File: config.mk
export PLATFORM = asap7
export DESIGN_NAME = hysteresis_tracker
export DESIGN_NICKNAME = d
export VERILOG_FILES = /design/src/rtl/canny_pkg.sv /design/src/rtl/linebuf_2b.sv /design/src/rtl/hysteresis_tracker.sv
export SDC_FILE = /design/constraint.sdc
export NUM_CORES = 1
export LEC_CHECK = 0
export BUFFER_PORTS_ARGS = -buffer_cell BUFx2_ASAP7_75t_R
export CELL_PAD_IN_SITES_DETAIL_PLACEMENT = 0
export CELL_PAD_IN_SITES_GLOBAL_PLACEMENT = 1
export CORE_ASPECT_RATIO = 2
export CORE_MARGIN = 1.5
export CORE_UTILIZATION = 55
export CORNER = TC
export DETAILED_ROUTE_END_ITERATION = 6
export GPL_TIMING_DRIVEN = 0
export HOLD_SLACK_MARGIN = 6.0
export PLACE_DENSITY = 0.94
export SLEW_MARGIN = 0
export SYNTH_ARGS = -nofsm -noshare
export SYNTH_HDL_FRONTEND = slang
export SYNTH_SLANG_ARGS = --single-unit
File: constraint.sdc
# times in ps, capacitances in fF
create_clock -name clk -period 790 [get_ports clk]
set_clock_uncertainty 20 [all_clocks]
set_input_delay 158 -clock clk [delete_from_list [all_inputs] [get_ports clk]]
set_output_delay 158 -clock clk [all_outputs]
set_load 3 [all_outputs]
File: src/rtl/canny_pkg.sv
// Shared edge-class encodings and helpers for the Canny pipeline stages.
package canny_pkg;

   localparam logic [1:0] EDGE_NONE    = 2'b00;
   localparam logic [1:0] EDGE_WEAK    = 2'b01;
   localparam logic [1:0] EDGE_STRONG  = 2'b10;
   localparam logic [7:0] EDGE_PIX_ON  = 8'd255;
   localparam logic [7:0] EDGE_PIX_OFF = 8'd0;

   typedef enum logic [0:0] {
      ST_RUN   = 1'b0,
      ST_FLUSH = 1'b1
   } trk_state_e;

   // The unused code 11 is folded to none so the buffers only ever hold legal classes.
   function automatic logic [1:0] norm_class(input logic [1:0] cls);
      logic [1:0] res;
      case (cls)
         EDGE_STRONG: res = EDGE_STRONG;
         EDGE_WEAK:   res = EDGE_WEAK;
         default:     res = EDGE_NONE;
      endcase
      return res;
   endfunction

endpackage

File: src/rtl/linebuf_2b.sv
// One-line delay of 2-bit edge classes; dout is the value written DEPTH steps ago.
module linebuf_2b #(
   parameter int DEPTH = 256
) (
   input  logic       clk,
   input  logic       rst_n,
   input  logic       en,
   input  logic [1:0] din,
   output logic [1:0] dout
);

   localparam int PW = (DEPTH > 1) ? $clog2(DEPTH) : 1;
   localparam logic [PW-1:0] PTR_LAST = PW'(DEPTH - 1);

   logic [1:0]    mem_r [DEPTH];
   logic [PW-1:0] ptr_r;

   assign dout = mem_r[ptr_r];

   // Circular pointer; read happens before the write at the same address.
   always_ff @(posedge clk) begin
      if (!rst_n) begin
         ptr_r <= '0;
      end else if (en) begin
         if (ptr_r == PTR_LAST) begin
            ptr_r <= '0;
         end else begin
            ptr_r <= ptr_r + PW'(1);
         end
      end else begin
         ptr_r <= ptr_r;
      end
   end

   // Storage is never cleared: stale rows are masked downstream by the row counter.
   always_ff @(posedge clk) begin
      if (en) begin
         mem_r[ptr_r] <= din;
      end
   end

endmodule

File: src/rtl/hysteresis_tracker.sv
// Single-pass hysteresis over a raster edge-class stream: weak pixels become
// edges only when an 8-neighbour is strong. Flushes the last row after each frame.
module hysteresis_tracker
   import canny_pkg::*;
#(
   parameter int IMG_W = 256,
   parameter int IMG_H = 256
) (
   input  logic       clk,
   input  logic       rst_n,
   input  logic       in_valid,
   input  logic [1:0] edge_type,
   output logic       in_ready,
   output logic       out_valid,
   output logic       edge_out,
   output logic [7:0] edge_pix,
   output logic       frame_done
);

   localparam int CW = $clog2(IMG_W);
   localparam int RW = $clog2(IMG_H);
   localparam int FW = $clog2(IMG_W + 2);
   localparam logic [CW-1:0] COL_LAST = CW'(IMG_W - 1);
   localparam logic [RW-1:0] ROW_LAST = RW'(IMG_H - 1);
   localparam logic [RW-1:0] ROW_PEN  = RW'(IMG_H - 2);
   localparam logic [FW-1:0] FL_LAST  = FW'(IMG_W);

   trk_state_e    state_r;
   logic [CW-1:0] col_r;
   logic [RW-1:0] row_r;
   logic [FW-1:0] flush_r;
   logic          in_ready_r;
   logic          out_valid_r;
   logic          edge_out_r;
   logic [7:0]    edge_pix_r;
   logic          frame_done_r;
   logic [1:0]    win_l_r [3];
   logic [1:0]    win_m_r [3];

   logic          step_s;
   logic          emit_s;
   logic [1:0]    pix_s;
   logic [1:0]    lb1_s;
   logic [1:0]    lb2_s;
   logic [1:0]    win_n_s [3];
   logic [RW-1:0] ctr_row_s;
   logic [CW-1:0] ctr_col_s;
   logic          top_ok_s, bot_ok_s, left_ok_s, right_ok_s;
   logic          nbr_strong_s;
   logic          edge_s;

   assign in_ready   = in_ready_r;
   assign out_valid  = out_valid_r;
   assign edge_out   = edge_out_r;
   assign edge_pix   = edge_pix_r;
   assign frame_done = frame_done_r;

   linebuf_2b #(.DEPTH(IMG_W)) u_lb1 (
      .clk  (clk),
      .rst_n(rst_n),
      .en   (step_s),
      .din  (pix_s),
      .dout (lb1_s)
   );

   linebuf_2b #(.DEPTH(IMG_W)) u_lb2 (
      .clk  (clk),
      .rst_n(rst_n),
      .en   (step_s),
      .din  (lb1_s),
      .dout (lb2_s)
   );

   // Pipeline step and window-centre coordinates; flush acts as virtual row IMG_H of none.
   always_comb begin
      step_s    = 1'b0;
      emit_s    = 1'b0;
      pix_s     = EDGE_NONE;
      ctr_row_s = '0;
      ctr_col_s = '0;
      case (state_r)
         ST_RUN: begin
            step_s = in_valid;
            pix_s  = norm_class(edge_type);
            emit_s = in_valid && ((row_r > RW'(1)) || ((row_r == RW'(1)) && (col_r != '0)));
            if (col_r == '0) begin
               ctr_row_s = row_r - RW'(2);
               ctr_col_s = COL_LAST;
            end else begin
               ctr_row_s = row_r - RW'(1);
               ctr_col_s = col_r - CW'(1);
            end
         end
         ST_FLUSH: begin
            step_s = 1'b1;
            emit_s = 1'b1;
            if (flush_r == '0) begin
               ctr_row_s = ROW_PEN;
               ctr_col_s = COL_LAST;
            end else begin
               ctr_row_s = ROW_LAST;
               ctr_col_s = CW'(flush_r - FW'(1));
            end
         end
         default: begin
            step_s = 1'b0;
            emit_s = 1'b0;
         end
      endcase
   end

   // Border mask and decision; index 0 of each window column is the row above the centre.
   always_comb begin
      win_n_s[0]   = lb2_s;
      win_n_s[1]   = lb1_s;
      win_n_s[2]   = pix_s;
      top_ok_s     = (ctr_row_s != '0);
      bot_ok_s     = (ctr_row_s != ROW_LAST);
      left_ok_s    = (ctr_col_s != '0);
      right_ok_s   = (ctr_col_s != COL_LAST);
      nbr_strong_s = (top_ok_s && left_ok_s  && (win_l_r[0] == EDGE_STRONG)) ||
                     (left_ok_s              && (win_l_r[1] == EDGE_STRONG)) ||
                     (bot_ok_s && left_ok_s  && (win_l_r[2] == EDGE_STRONG)) ||
                     (top_ok_s               && (win_m_r[0] == EDGE_STRONG)) ||
                     (bot_ok_s               && (win_m_r[2] == EDGE_STRONG)) ||
                     (top_ok_s && right_ok_s && (win_n_s[0] == EDGE_STRONG)) ||
                     (right_ok_s             && (win_n_s[1] == EDGE_STRONG)) ||
                     (bot_ok_s && right_ok_s && (win_n_s[2] == EDGE_STRONG));
      edge_s       = (win_m_r[1] == EDGE_STRONG) ||
                     ((win_m_r[1] == EDGE_WEAK) && nbr_strong_s);
   end

   // Window columns shift left each step; the incoming column stays combinational.
   always_ff @(posedge clk) begin
      if (!rst_n) begin
         for (int i = 0; i < 3; i++) begin
            win_l_r[i] <= EDGE_NONE;
            win_m_r[i] <= EDGE_NONE;
         end
      end else if (step_s) begin
         for (int i = 0; i < 3; i++) begin
            win_l_r[i] <= win_m_r[i];
            win_m_r[i] <= win_n_s[i];
         end
      end else begin
         for (int i = 0; i < 3; i++) begin
            win_l_r[i] <= win_l_r[i];
            win_m_r[i] <= win_m_r[i];
         end
      end
   end

   // Counters, RUN/FLUSH control and registered outputs.
   always_ff @(posedge clk) begin
      if (!rst_n) begin
         state_r      <= ST_RUN;
         col_r        <= '0;
         row_r        <= '0;
         flush_r      <= '0;
         in_ready_r   <= 1'b1;
         out_valid_r  <= 1'b0;
         edge_out_r   <= 1'b0;
         edge_pix_r   <= EDGE_PIX_OFF;
         frame_done_r <= 1'b0;
      end else begin
         out_valid_r  <= emit_s;
         edge_out_r   <= emit_s && edge_s;
         edge_pix_r   <= (emit_s && edge_s) ? EDGE_PIX_ON : EDGE_PIX_OFF;
         frame_done_r <= 1'b0;
         case (state_r)
            ST_RUN: begin
               if (in_valid) begin
                  if (col_r == COL_LAST) begin
                     col_r <= '0;
                     if (row_r == ROW_LAST) begin
                        row_r      <= '0;
                        state_r    <= ST_FLUSH;
                        in_ready_r <= 1'b0;
                     end else begin
                        row_r <= row_r + RW'(1);
                     end
                  end else begin
                     col_r <= col_r + CW'(1);
                  end
               end
            end
            ST_FLUSH: begin
               if (flush_r == FL_LAST) begin
                  flush_r      <= '0;
                  state_r      <= ST_RUN;
                  in_ready_r   <= 1'b1;
                  frame_done_r <= 1'b1;
               end else begin
                  flush_r <= flush_r + FW'(1);
               end
            end
            default: begin
               state_r    <= ST_RUN;
               flush_r    <= '0;
               in_ready_r <= 1'b1;
            end
         endcase
      end
   end

endmodule

==> flow_metrics.py, run 1 <==
metrics = {
    "clocking": {
        "cts_buffers": 52,
        "cts.clk_slew.worst_paths_ps": 20,
        "ctsHtreeMaxLevel": 2,
        "total_of_hold_buffers_inserted_after_clock_tree_synthesis": 0,
        "cts_setup_buffers": 0,
        "cts.path.max_buffers": 3,
        "clock-sinks": 1098,
        "clkLatencyLatePin_ps": 108,
        "master_cell_of_the_clock_root_buffer": "BUFx16f_ASAP7_75t_R",
        "post_cts_resize_count": 0,
        "tritoncts_clock_tree": "done",
    },
    "routing": {
        "drcViolationCount": 0,
        "via_count_normalized_by_instance_count": 9.741,
        "drtIter0Drc": 1784,
        "drt-wirelength-per-cell_um": 4.803,
        "wl_um": 33930,
        "via_count": 68810,
        "drt_first_pass_iters": 5,
        "antenna_left": 0,
    },
    "grt": {
        "grt_pass1_wl_um": 43920,
        "grt.overflow.total": 0,
        "grt_max_degree": 28,
        "via_count_of_the_first_global_routing_pass": 59200,
        "grt_use_total_pct": 22.24,
    },
    "timing": {
        "finalHoldViolations": 0,
        "final.setup.worst_slack_ps": 82.46,
        "rsz_0062_raised_after_global_routing": "false",
        "setup_violations": 0,
        "period_share_pct": 89.56,
        "fmax_mhz": 1413,
        "timing.final.crit_period_ps": 707.5,
        "slew_headroom_pct": 54.41,
        "slew_at_the_pin_closest_to_its_max_slew_limit_ps": 145.9,
        "slew_limit_fails": 0,
        "final.setup.tns_ps": 0,
    },
    "yosys": {
        "synth_sequential_area_ratio_pct": 39.18,
        "synth.ff_latch_count": 1098,
        "synth_compound_area_share_pct": 27.31,
        "synth_comb_area_leader": "compound AO/OA/AOI/OAI gates",
        "synth_simple_gate_area_share_pct": 25.24,
        "synth_flop_cell": "DFFHQNx1_ASAP7_75t_R",
        "avgSynthCellArea_sq_um": 0.1267,
        "synth_fa_ha_area_share_pct": 0,
        "synthArstFlopShare_pct": 0,
        "synth-xor-area-share_pct": 0.4318,
        "syn-cell-area_sq_um": 817.1,
        "synthCells": 6450,
        "yosys.cell_types.count": 35,
        "synth-warning-count": 1,
        "synth_fp_nets": 6455,
    },
    "placed_design": {
        "dp_hpwl_um": 25740,
        "placement.setup.worst_slack_ps": 130.9,
        "dp_cells": 6969,
        "gpl.final_weighted_congestion": 0.7645,
        "postPlaceCellArea_sq_um": 832.9,
        "port_buffer_cells": 16,
    },
    "cells_and_area": {
        "fraction_of_final_layout_cells_with_drive_strength_greater_than_1_pct": 25.82,
        "syn_to_final_growth_pct": 5.471,
        "final_design_area_no_fill_sq_um": 861.8,
        "final_net_count": 6525,
        "antenna-diode-count": 0,
        "layout.core_utilization_pct": 58.35,
        "layoutNonFillerInstCount": 7064,
    },
    "critical_path": {
        "critical_path.max_stage_delay_ps": 80,
        "path_cells": "INVx1 -> BUFx2 -> BUFx2 -> BUFx2 -> AO21x1 -> OAI21x1 -> AND3x1 -> OR3x1 -> AND4x1 -> AO21x1 -> BUFx3 -> BUFx3 -> BUFx3 -> OA21x2",
        "critPathCaptureType": "flip-flop",
        "crit_path_max_fanout": 10,
        "worst_path_dominant_cell_family": "buffers and inverters",
        "crit_buf_inv": 7,
        "critical_path_arrival_ps": 767,
        "crit_required_ps": 849,
        "cp_slowest_cell": "DFFHQNx1_ASAP7_75t_R",
        "timing_worst_setup_path_type": "flip-flop to flip-flop",
        "setup.worst_path.start_class": "flip-flop",
    },
    "job": {
        "max-cap-violations": 0,
    },
    "worst_hold_path": {
        "min_from": "u_lb1.mem_r[230][0]",
        "hold_class": "flip-flop to flip-flop",
    },
    "pwr": {
        "p_leak_uw": 0.8660,
        "power_per_cell_area_nw_per_um2": 4239,
        "vdd_drop_max_v": 0.004075,
    },
    "die": {
        "rows": 201,
        "floorplan.die.width_um": 30.25,
        "fp.coreArea_sq_um": 1477,
        "io_pins": 17,
        "floorplan_die_area_sq_um": 1740,
        "initial_utilization_pct": 55.32,
        "die-height_um": 57.51,
    },
    "outcome": {
        "run_status": "complete, no violations",
    },
}
placed cells by master (no fill, tap or decap), types with 18 or more instances in the layout:
cell / Yosys / layout
AND2x2_ASAP7_75t_R: 176 / 176
AND3x1_ASAP7_75t_R: 831 / 831
AND4x1_ASAP7_75t_R: 32 / 32
AO21x1_ASAP7_75t_R: 455 / 455
AO221x1_ASAP7_75t_R: 25 / 25
AOI211x1_ASAP7_75t_R: 55 / 55
AOI21x1_ASAP7_75t_R: 762 / 762
BUFx2_ASAP7_75t_R: 546 / 569
BUFx24_ASAP7_75t_R: 0 / 51
BUFx3_ASAP7_75t_R: 41 / 41
BUFx4f_ASAP7_75t_R: 15 / 24
BUFx6f_ASAP7_75t_R: 22 / 22
DFFHQNx1_ASAP7_75t_R: 1098 / 1098
INVx1_ASAP7_75t_R: 358 / 358
NAND2x1_ASAP7_75t_R: 844 / 844
NOR2x1_ASAP7_75t_R: 190 / 190
OA211x2_ASAP7_75t_R: 367 / 367
OA21x2_ASAP7_75t_R: 265 / 265
OAI21x1_ASAP7_75t_R: 41 / 41
OR2x2_ASAP7_75t_R: 102 / 102
OR3x1_ASAP7_75t_R: 95 / 95
OR4x1_ASAP7_75t_R: 54 / 54
XNOR2x2_ASAP7_75t_R: 18 / 18
state kept, by name (all words and copies together), names as in the netlist, named ones only:
register	cells
col_r	8
edge_pix	1
flush_r	9
frame_done	1
in_ready	1
out_valid	1
row_r	8
state_r	1
u_lb1.mem_r	512
u_lb1.ptr_r	8
u_lb2.mem_r	512
u_lb2.ptr_r	8
win_l_r	6
win_m_r	6
cells by family after synthesis:
group,after synthesis
xor+xnor,22
compound gates,2012
simple gates,2336
flops,1098
buf+inv,982
metal layers:
metal	global-route usage (%)	up-vias	wire, um
M5	23.48	57	5959
M2	31.84	36810	7038
M7	0.2913	-	52
M3	48.31	7216	16850
M1	-	22250	-
M4	5.545	2469	3975
M6	0.08761	13	49
path summary, 6_finish.rpt:
path / end / slack, ps / depth (start not counted)
worst max-delay path: u_lb2.mem_r[27][1] / 82 / 14
worst min-delay path: u_lb1.mem_r[230][0] / 32 / 1
worst max register to register: u_lb2.mem_r[27][1] / 82 / 14
worst min register to register: u_lb1.mem_r[230][0] / 32 / 1
power by group:
group          leakage [uW]  internal [uW]  switching (uW)
Combinational         0.586            191             399
Sequential            0.235           1670            13.6
Clock                0.0449            770             612
Total                 0.866           2630            1030
cell usage after synthesis, drive strengths merged (102+ instances only):
cell type / count / area (sq um)
DFFHQN: 1098 / 320.2
NAND2: 844 / 73.83
INV: 358 / 15.66
OA21: 265 / 27.05
AO21: 455 / 39.80
BUF: 624 / 48.35
AOI21: 762 / 88.88
AND2: 176 / 15.40
AND3: 831 / 72.70
OA211: 367 / 42.81
NOR2: 190 / 16.62
OR2: 102 / 8.923
stage by stage:
stage | power (uW) | hold slack, ps
floorplan | 2145 | 30.54
global placement | 2304 | 31.70
detailed placement | 2304 | 32.40
CTS | 3602 | 32.50
global route | 3655 | 33.23
finish | 3653 | 32.04
layout make-up:
type	instances	area, sq um
Fill cell	7909	615.2
Multi-Input combinational cell	4370	432.9
Sequential cell	1098	320.2
Buffer	624	48.35
Clock buffer	80	27.10
Inverter	358	15.66
Tap cell	503	14.67
Clock inverter	15	1.764
Timing Repair Buffer	16	1.166
No activity file was read; power rests on OpenSTA's default activity.
==> run 2, diff against run 1 <==
Settings changed: REMOVE_ABC_BUFFERS set to 1.
==> run 2 against run 1 <==
Compared with the run above: sequential share of layout area up 0.11 points; clock power about the same; critical path type unchanged; clock-buffer cell count up 4; sequential cell count unchanged; design area down 0.26%; largest cell class unchanged; maximum frequency down 12%; the flow now finishes with violations (setup timing); die area unchanged; first-iteration DRC count down 31%; critical path depth up 3.
==> flow_metrics.py, run 2 (synthesized netlist as in run 1, its figures left out) <==
metrics = {
    "cells_and_area": {
        "mostFrequentLayoutCell": "DFFHQNx1_ASAP7_75t_R",
        "final_design_area_no_fill_sq_um": 859.6,
        "fraction_of_final_layout_cells_with_drive_strength_greater_than_1_pct": 20.96,
        "layout.core_utilization_pct": 58.20,
        "syn_to_final_growth_pct": 5.200,
        "largest_registers": "u_lb1.mem_r (512), u_lb2.mem_r (512), flush_r (9)",
        "antenna-diode-count": 0,
        "final_net_count": 6106,
        "layout.cells.most_common_list": "1091 x DFFHQNx1_ASAP7_75t_R, 844 x NAND2x1_ASAP7_75t_R, 831 x AND3x1_ASAP7_75t_R",
    },
    "timing": {
        "fmax_mhz": 1249,
        "period_share_pct": 101.4,
        "finalHoldViolations": 0,
        "slew_limit_fails": 0,
        "slew_at_the_pin_closest_to_its_max_slew_limit_ps": 277.6,
        "timing.final.crit_period_ps": 800.9,
        "final.setup.worst_slack_ps": -10.89,
        "finalHoldWorstSlack_ps": 31.91,
        "final.setup.tns_ps": -282.3,
        "slew_headroom_pct": 13.24,
        "setup_violations": 53,
    },
    "critical_path": {
        "timing_worst_setup_path_type": "flip-flop to flip-flop",
        "worst_reg_to_reg_cells": 17,
        "crit_path_max_fanout": 42,
        "critPathCaptureType": "flip-flop",
        "crit_required_ps": 844,
        "setup.worst_path.start_class": "flip-flop",
        "critical_path_arrival_ps": 855,
        "reg2reg_slack_ps": -11,
        "r2r_end": "u_lb2.mem_r[34][0]",
    },
    "clocking": {
        "ctsHtreeMaxLevel": 2,
        "clkLatencyLatePin_ps": 100,
        "master_cell_of_the_clock_root_buffer": "BUFx16f_ASAP7_75t_R",
        "total_of_hold_buffers_inserted_after_clock_tree_synthesis": 0,
        "cts.clk_slew.worst_paths_ps": 22,
        "clock-sinks": 1098,
        "tritoncts_clock_tree": "done",
        "cts.path.max_buffers": 3,
        "cts_buffers": 51,
    },
    "job": {
        "max-cap-violations": 0,
    },
    "die": {
        "floorplan_die_area_sq_um": 1740,
        "fp.coreArea_sq_um": 1477,
        "io_pins": 17,
        "initial_utilization_pct": 55.32,
        "floorplan.die.width_um": 30.25,
        "rows": 201,
        "die-height_um": 57.51,
    },
    "worst_hold_path": {
        "hold_class": "flip-flop to flip-flop",
        "whs_path_depth": 1,
        "hold-path-endpoint": "u_lb1.mem_r[112][1]",
        "min_from": "u_lb1.mem_r[112][1]",
    },
    "routing": {
        "drt-wirelength-per-cell_um": 2.899,
        "via_count": 57130,
        "antenna_left": 0,
        "wl_um": 19250,
        "drt_first_pass_iters": 4,
        "detailroute.wirelength.m3_um": 11260,
        "drtIter0Drc": 1227,
        "route.layer.m2.wl_um": 5647,
        "via_count_normalized_by_instance_count": 8.602,
        "drcViolationCount": 0,
        "wl_m4_um": 1610,
    },
    "pwr": {
        "power_per_cell_area_nw_per_um2": 4158,
        "vdd_drop_max_v": 0.004878,
        "p_leak_uw": 0.8969,
    },
    "grt": {
        "grt_max_degree": 58,
        "grt_use_total_pct": 12.81,
        "via_count_of_the_first_global_routing_pass": 52730,
        "grt.overflow.total": 0,
        "grt_pass1_wl_um": 28740,
    },
    "placed_design": {
        "gpl.final_weighted_congestion": 0.5632,
        "postPlaceCellArea_sq_um": 830.0,
        "port_buffer_cells": 16,
        "dp_hpwl_um": 13110,
        "placement.setup.worst_slack_ps": -20.95,
    },
    "outcome": {
        "violated_checks": "setup timing",
        "run_status": "finished with violations",
    },
}
[run 2: per-layer routing]
layer,vias to the layer above,GRT usage (%)
M1,21410,-
M6,2,0
M5,2,3.229
M3,3221,32.30
M2,32150,24.00
M4,351,1.397
M7,-,0
[run 2: through the flow]
stage | std cells | power (uW)
floorplan | 5826 | 2118
global placement | 6345 | 2228
detailed placement | 6541 | 2271
CTS | 6636 | 3567
global route | 6642 | 3624
finish | 6642 | 3574
[run 2: worst max-delay path: stages (launching register included)]
cell and delay [ps]:
DFFHQNx3_ASAP7_75t_R 79, BUFx24_ASAP7_75t_R 37, BUFx16f_ASAP7_75t_R 34, BUFx16f_ASAP7_75t_R 30, INVx6_ASAP7_75t_R 20, BUFx24_ASAP7_75t_R 59
AO21x1_ASAP7_75t_R 34, AO21x1_ASAP7_75t_R 21, AO21x1_ASAP7_75t_R 22, OA211x2_ASAP7_75t_R 41, OA33x2_ASAP7_75t_R 44, AOI211x1_ASAP7_75t_R 49
NOR3x2_ASAP7_75t_R 45, BUFx12f_ASAP7_75t_R 32, BUFx16f_ASAP7_75t_R 31, BUFx16f_ASAP7_75t_R 29, AND3x1_ASAP7_75t_R 26, AOI21x1_ASAP7_75t_R 13
[run 2: what timing repair did]
action                                  4_1_cts  5_1_grt
endpoints found under the hold margin         0        0
endpoints found under the setup margin      293      331
setup buffers                                 3        6
pin swaps                                     1        1
gates cloned                                  1        0
gates resized for setup                       1        3
[run 2: worst max-delay path by stage]
stage	from	end
after detailed placement	flip-flop	u_lb2.mem_r[17][0]
after global routing	flip-flop	u_lb2.mem_r[11][1]
final	flip-flop	u_lb2.mem_r[34][0]
after global placement	flip-flop	u_lb2.mem_r[3][1]
after CTS	flip-flop	u_lb2.mem_r[17][0]
after floorplan	flip-flop	edge_pix[6]
[run 2: layout make-up]
class                      count  area (sq um)
multi-input combinational   4371         433.1
timing repair buffer         221         47.21
fill                        7266         617.4
clock inverter                 7        0.5395
clock buffer                  84         27.83
tap                          503         14.67
sequential                  1098         320.3
inverter                     358         15.91
[run 2: where the power goes]
group | total [uW] | internal (uW) | leakage [uW] | switching, uW
clock | 1350 | 784 | 0.0450 | 568
sequential | 1690 | 1670 | 0.236 | 16.3
combinational | 536 | 235 | 0.616 | 301
total | 3570 | 2690 | 0.897 | 885
==> run 3, diff against run 2 <==
Settings changed: PLACE_DENSITY 0.94 to 0.84.
==> run 3 against run 2 <==
Compared with the run above: the flow still finishes with violations (setup timing); register-to-register slack got worse by 8 ps; via count fell by 0.34%; global-route usage up 0.36 points; largest cell class unchanged.
==> flow_metrics.py, run 3 (synthesized netlist as in run 1, its figures left out) <==
metrics = {
    "cells_and_area": {
        "syn_to_final_growth_pct": 5.649,
        "antenna-diode-count": 0,
        "final_design_area_no_fill_sq_um": 863.3,
        "register_area_sq_um": 320.4,
        "mostFrequentLayoutCell": "DFFHQNx1_ASAP7_75t_R",
        "final_net_count": 6112,
        "nFillCells": 7667,
        "largest_registers": "u_lb1.mem_r (512), u_lb2.mem_r (512), flush_r (9)",
        "layoutNonFillerInstCount": 6650,
        "layout.cells.most_common_list": "1090 x DFFHQNx1_ASAP7_75t_R, 844 x NAND2x1_ASAP7_75t_R, 831 x AND3x1_ASAP7_75t_R",
        "fraction_of_final_layout_cells_with_drive_strength_greater_than_1_pct": 21.08,
        "area_occupied_by_multi_input_gates_sq_um": 433.1,
    },
    "timing": {
        "setup_violations": 19,
        "fmax_mhz": 1236,
        "timing.final.crit_period_ps": 809.2,
        "period_share_pct": 102.4,
        "final.setup.worst_slack_ps": -19.17,
        "finalHoldWorstSlack_ps": 31.83,
        "slew_headroom_pct": 8.170,
        "finalHoldViolations": 0,
        "slew_at_the_pin_closest_to_its_max_slew_limit_ps": 293.9,
        "slew_limit_fails": 0,
        "rsz_0062_raised_after_global_routing": "false",
        "final.setup.tns_ps": -167.0,
    },
    "placed_design": {
        "gpl.final_weighted_congestion": 0.5646,
        "port_buffer_cells": 16,
        "dp_hpwl_um": 13520,
        "dp_cells": 6531,
        "postPlaceCellArea_sq_um": 829.8,
    },
    "die": {
        "fp.coreArea_sq_um": 1477,
        "initial_utilization_pct": 55.32,
        "rows": 201,
        "die-height_um": 57.51,
        "io_pins": 17,
        "floorplan.die.width_um": 30.25,
        "floorplan_die_area_sq_um": 1740,
    },
    "clocking": {
        "cts.clk_slew.worst_paths_ps": 28,
        "master_cell_of_the_clock_root_buffer": "BUFx16f_ASAP7_75t_R",
        "clock-sinks": 1098,
        "cts_buffers": 52,
        "ctsHtreeMaxLevel": 2,
        "total_of_hold_buffers_inserted_after_clock_tree_synthesis": 0,
        "cts.path.max_buffers": 3,
        "tritoncts_clock_tree": "done",
        "clkLatencyLatePin_ps": 100,
    },
    "routing": {
        "drcViolationCount": 0,
        "drt-wirelength-per-cell_um": 2.994,
        "wl_m4_um": 1299,
        "wl_um": 19910,
        "via_count": 56940,
        "detailroute.wirelength.m3_um": 11840,
        "drtIter0Drc": 1282,
        "route.layer.m2.wl_um": 6332,
        "via_count_normalized_by_instance_count": 8.562,
        "antenna_left": 0,
        "drt_first_pass_iters": 5,
    },
    "critical_path": {
        "worst_path_dominant_cell_family": "buffers and inverters",
        "critical_path.max_stage_delay_ps": 72,
        "timing_worst_setup_path_type": "flip-flop to flip-flop",
        "critical_path_arrival_ps": 864,
        "setup.worst_path.start_class": "flip-flop",
        "cp_slowest_cell": "DFFHQNx3_ASAP7_75t_R",
        "crit_buf_inv": 9,
        "critical-path-top-cell-by-count": "BUFx16f_ASAP7_75t_R",
        "worst_reg_to_reg_cells": 18,
        "cp.depth": 18,
        "r2r_end": "edge_pix[6]",
        "reg2reg_slack_ps": -19,
        "crit_path_max_fanout": 50,
        "path_cells": "BUFx24 -> BUFx24 -> INVx11 -> BUFx16f -> BUFx24 -> BUFx6f -> OA211x2 -> OA21x2 -> OR3x1 -> OA21x2 -> AO21x1 -> AO32x1 -> NOR3x2 -> BUFx16f -> BUFx16f -> BUFx16f -> AO32x1 -> AO221x1",
        "crit_required_ps": 845,
        "crit_path_end": "edge_pix[6]",
        "critPathCaptureType": "flip-flop",
    },
    "grt": {
        "grt_use_total_pct": 13.17,
        "via_count_of_the_first_global_routing_pass": 52070,
        "grt_max_degree": 61,
        "grt.overflow.total": 0,
        "grt_pass1_wl_um": 29320,
    },
    "job": {
        "max-cap-violations": 0,
    },
    "worst_hold_path": {
        "hold_class": "flip-flop to flip-flop",
    },
    "pwr": {
        "vdd_drop_max_v": 0.004909,
        "p_leak_uw": 0.9037,
        "power_per_cell_area_nw_per_um2": 4184,
    },
    "outcome": {
        "run_status": "finished with violations",
        "violated_checks": "setup timing",
    },
}
## run 3: cell types whose count changed in the layout (fill, tap and decap cells not counted), sizes merged
cell     previous run  this run
INV               365       367
NOR3                2         1
CKINVDC             0         3
AO21              455       456
BUF               305       308
## run 3: cell type report
cell class | instances | share of cell area, %
multi-input combinational | 4371 | 50.17
sequential | 1098 | 37.11
timing repair buffer | 226 | 5.736
clock buffer | 82 | 3.224
inverter | 358 | 1.851
tap | 503 | 1.699
clock inverter | 12 | 0.2061
## run 3: what timing repair did
item / CTS / global route
setup buffers: 5 / 12
resized for setup: 2 / 9
pin swaps: 0 / 2
gates cloned: 1 / 8
endpoints found under the setup margin: 284 / 197
## run 3: metal layers
metal | track usage, % | vias to the layer above | part of all wire (%)
M7 | 0 | - | 0
M6 | 0 | 0 | 0
M5 | 2.121 | 0 | 2.2
M4 | 1.153 | 260 | 6.5
M3 | 33.58 | 2706 | 59
M2 | 25.58 | 32550 | 32
M1 | - | 21420 | -
## run 3: metrics by stage
| step | total power, uW | setup WS (ps) | utilization [%] |
|---|---|---|---|
| floorplan | 2118 | -2455 | - |
| global route | 3667 | 3.864 | 58.45 |
| detailed placement | 2275 | -99.61 | 56.18 |
| CTS | 3600 | 1.996 | 58.23 |
| finish | 3612 | -19.17 | 58.45 |
| global placement | 2235 | -3884 | 53.12 |
## run 3: power breakdown
group / total, uW / leakage, uW / internal (uW) / switching [uW]
Sequential: 1680 / 0.236 / 1670 / 15.3
Combinational: 550 / 0.622 / 242 / 308
Clock: 1380 / 0.0459 / 789 / 588
## run 3: worst min-delay path by stage
stage / slack [ps] / end / cells after the start / startpoint
4_1_cts: 32 / u_lb1.mem_r[209][0] / 1 / u_lb1.mem_r[209][0]
3_3_place_gp: 32 / u_lb2.mem_r[242][1] / 1 / u_lb2.mem_r[242][1]
3_5_place_dp: 32 / u_lb1.mem_r[209][0] / 1 / u_lb1.mem_r[209][0]
5_1_grt: 33 / u_lb2.mem_r[98][0] / 1 / u_lb2.mem_r[98][0]
6_report: 32 / u_lb2.mem_r[250][0] / 1 / u_lb2.mem_r[250][0]
2_1_floorplan: 31 / u_lb2.mem_r[242][1] / 1 / u_lb2.mem_r[242][1]
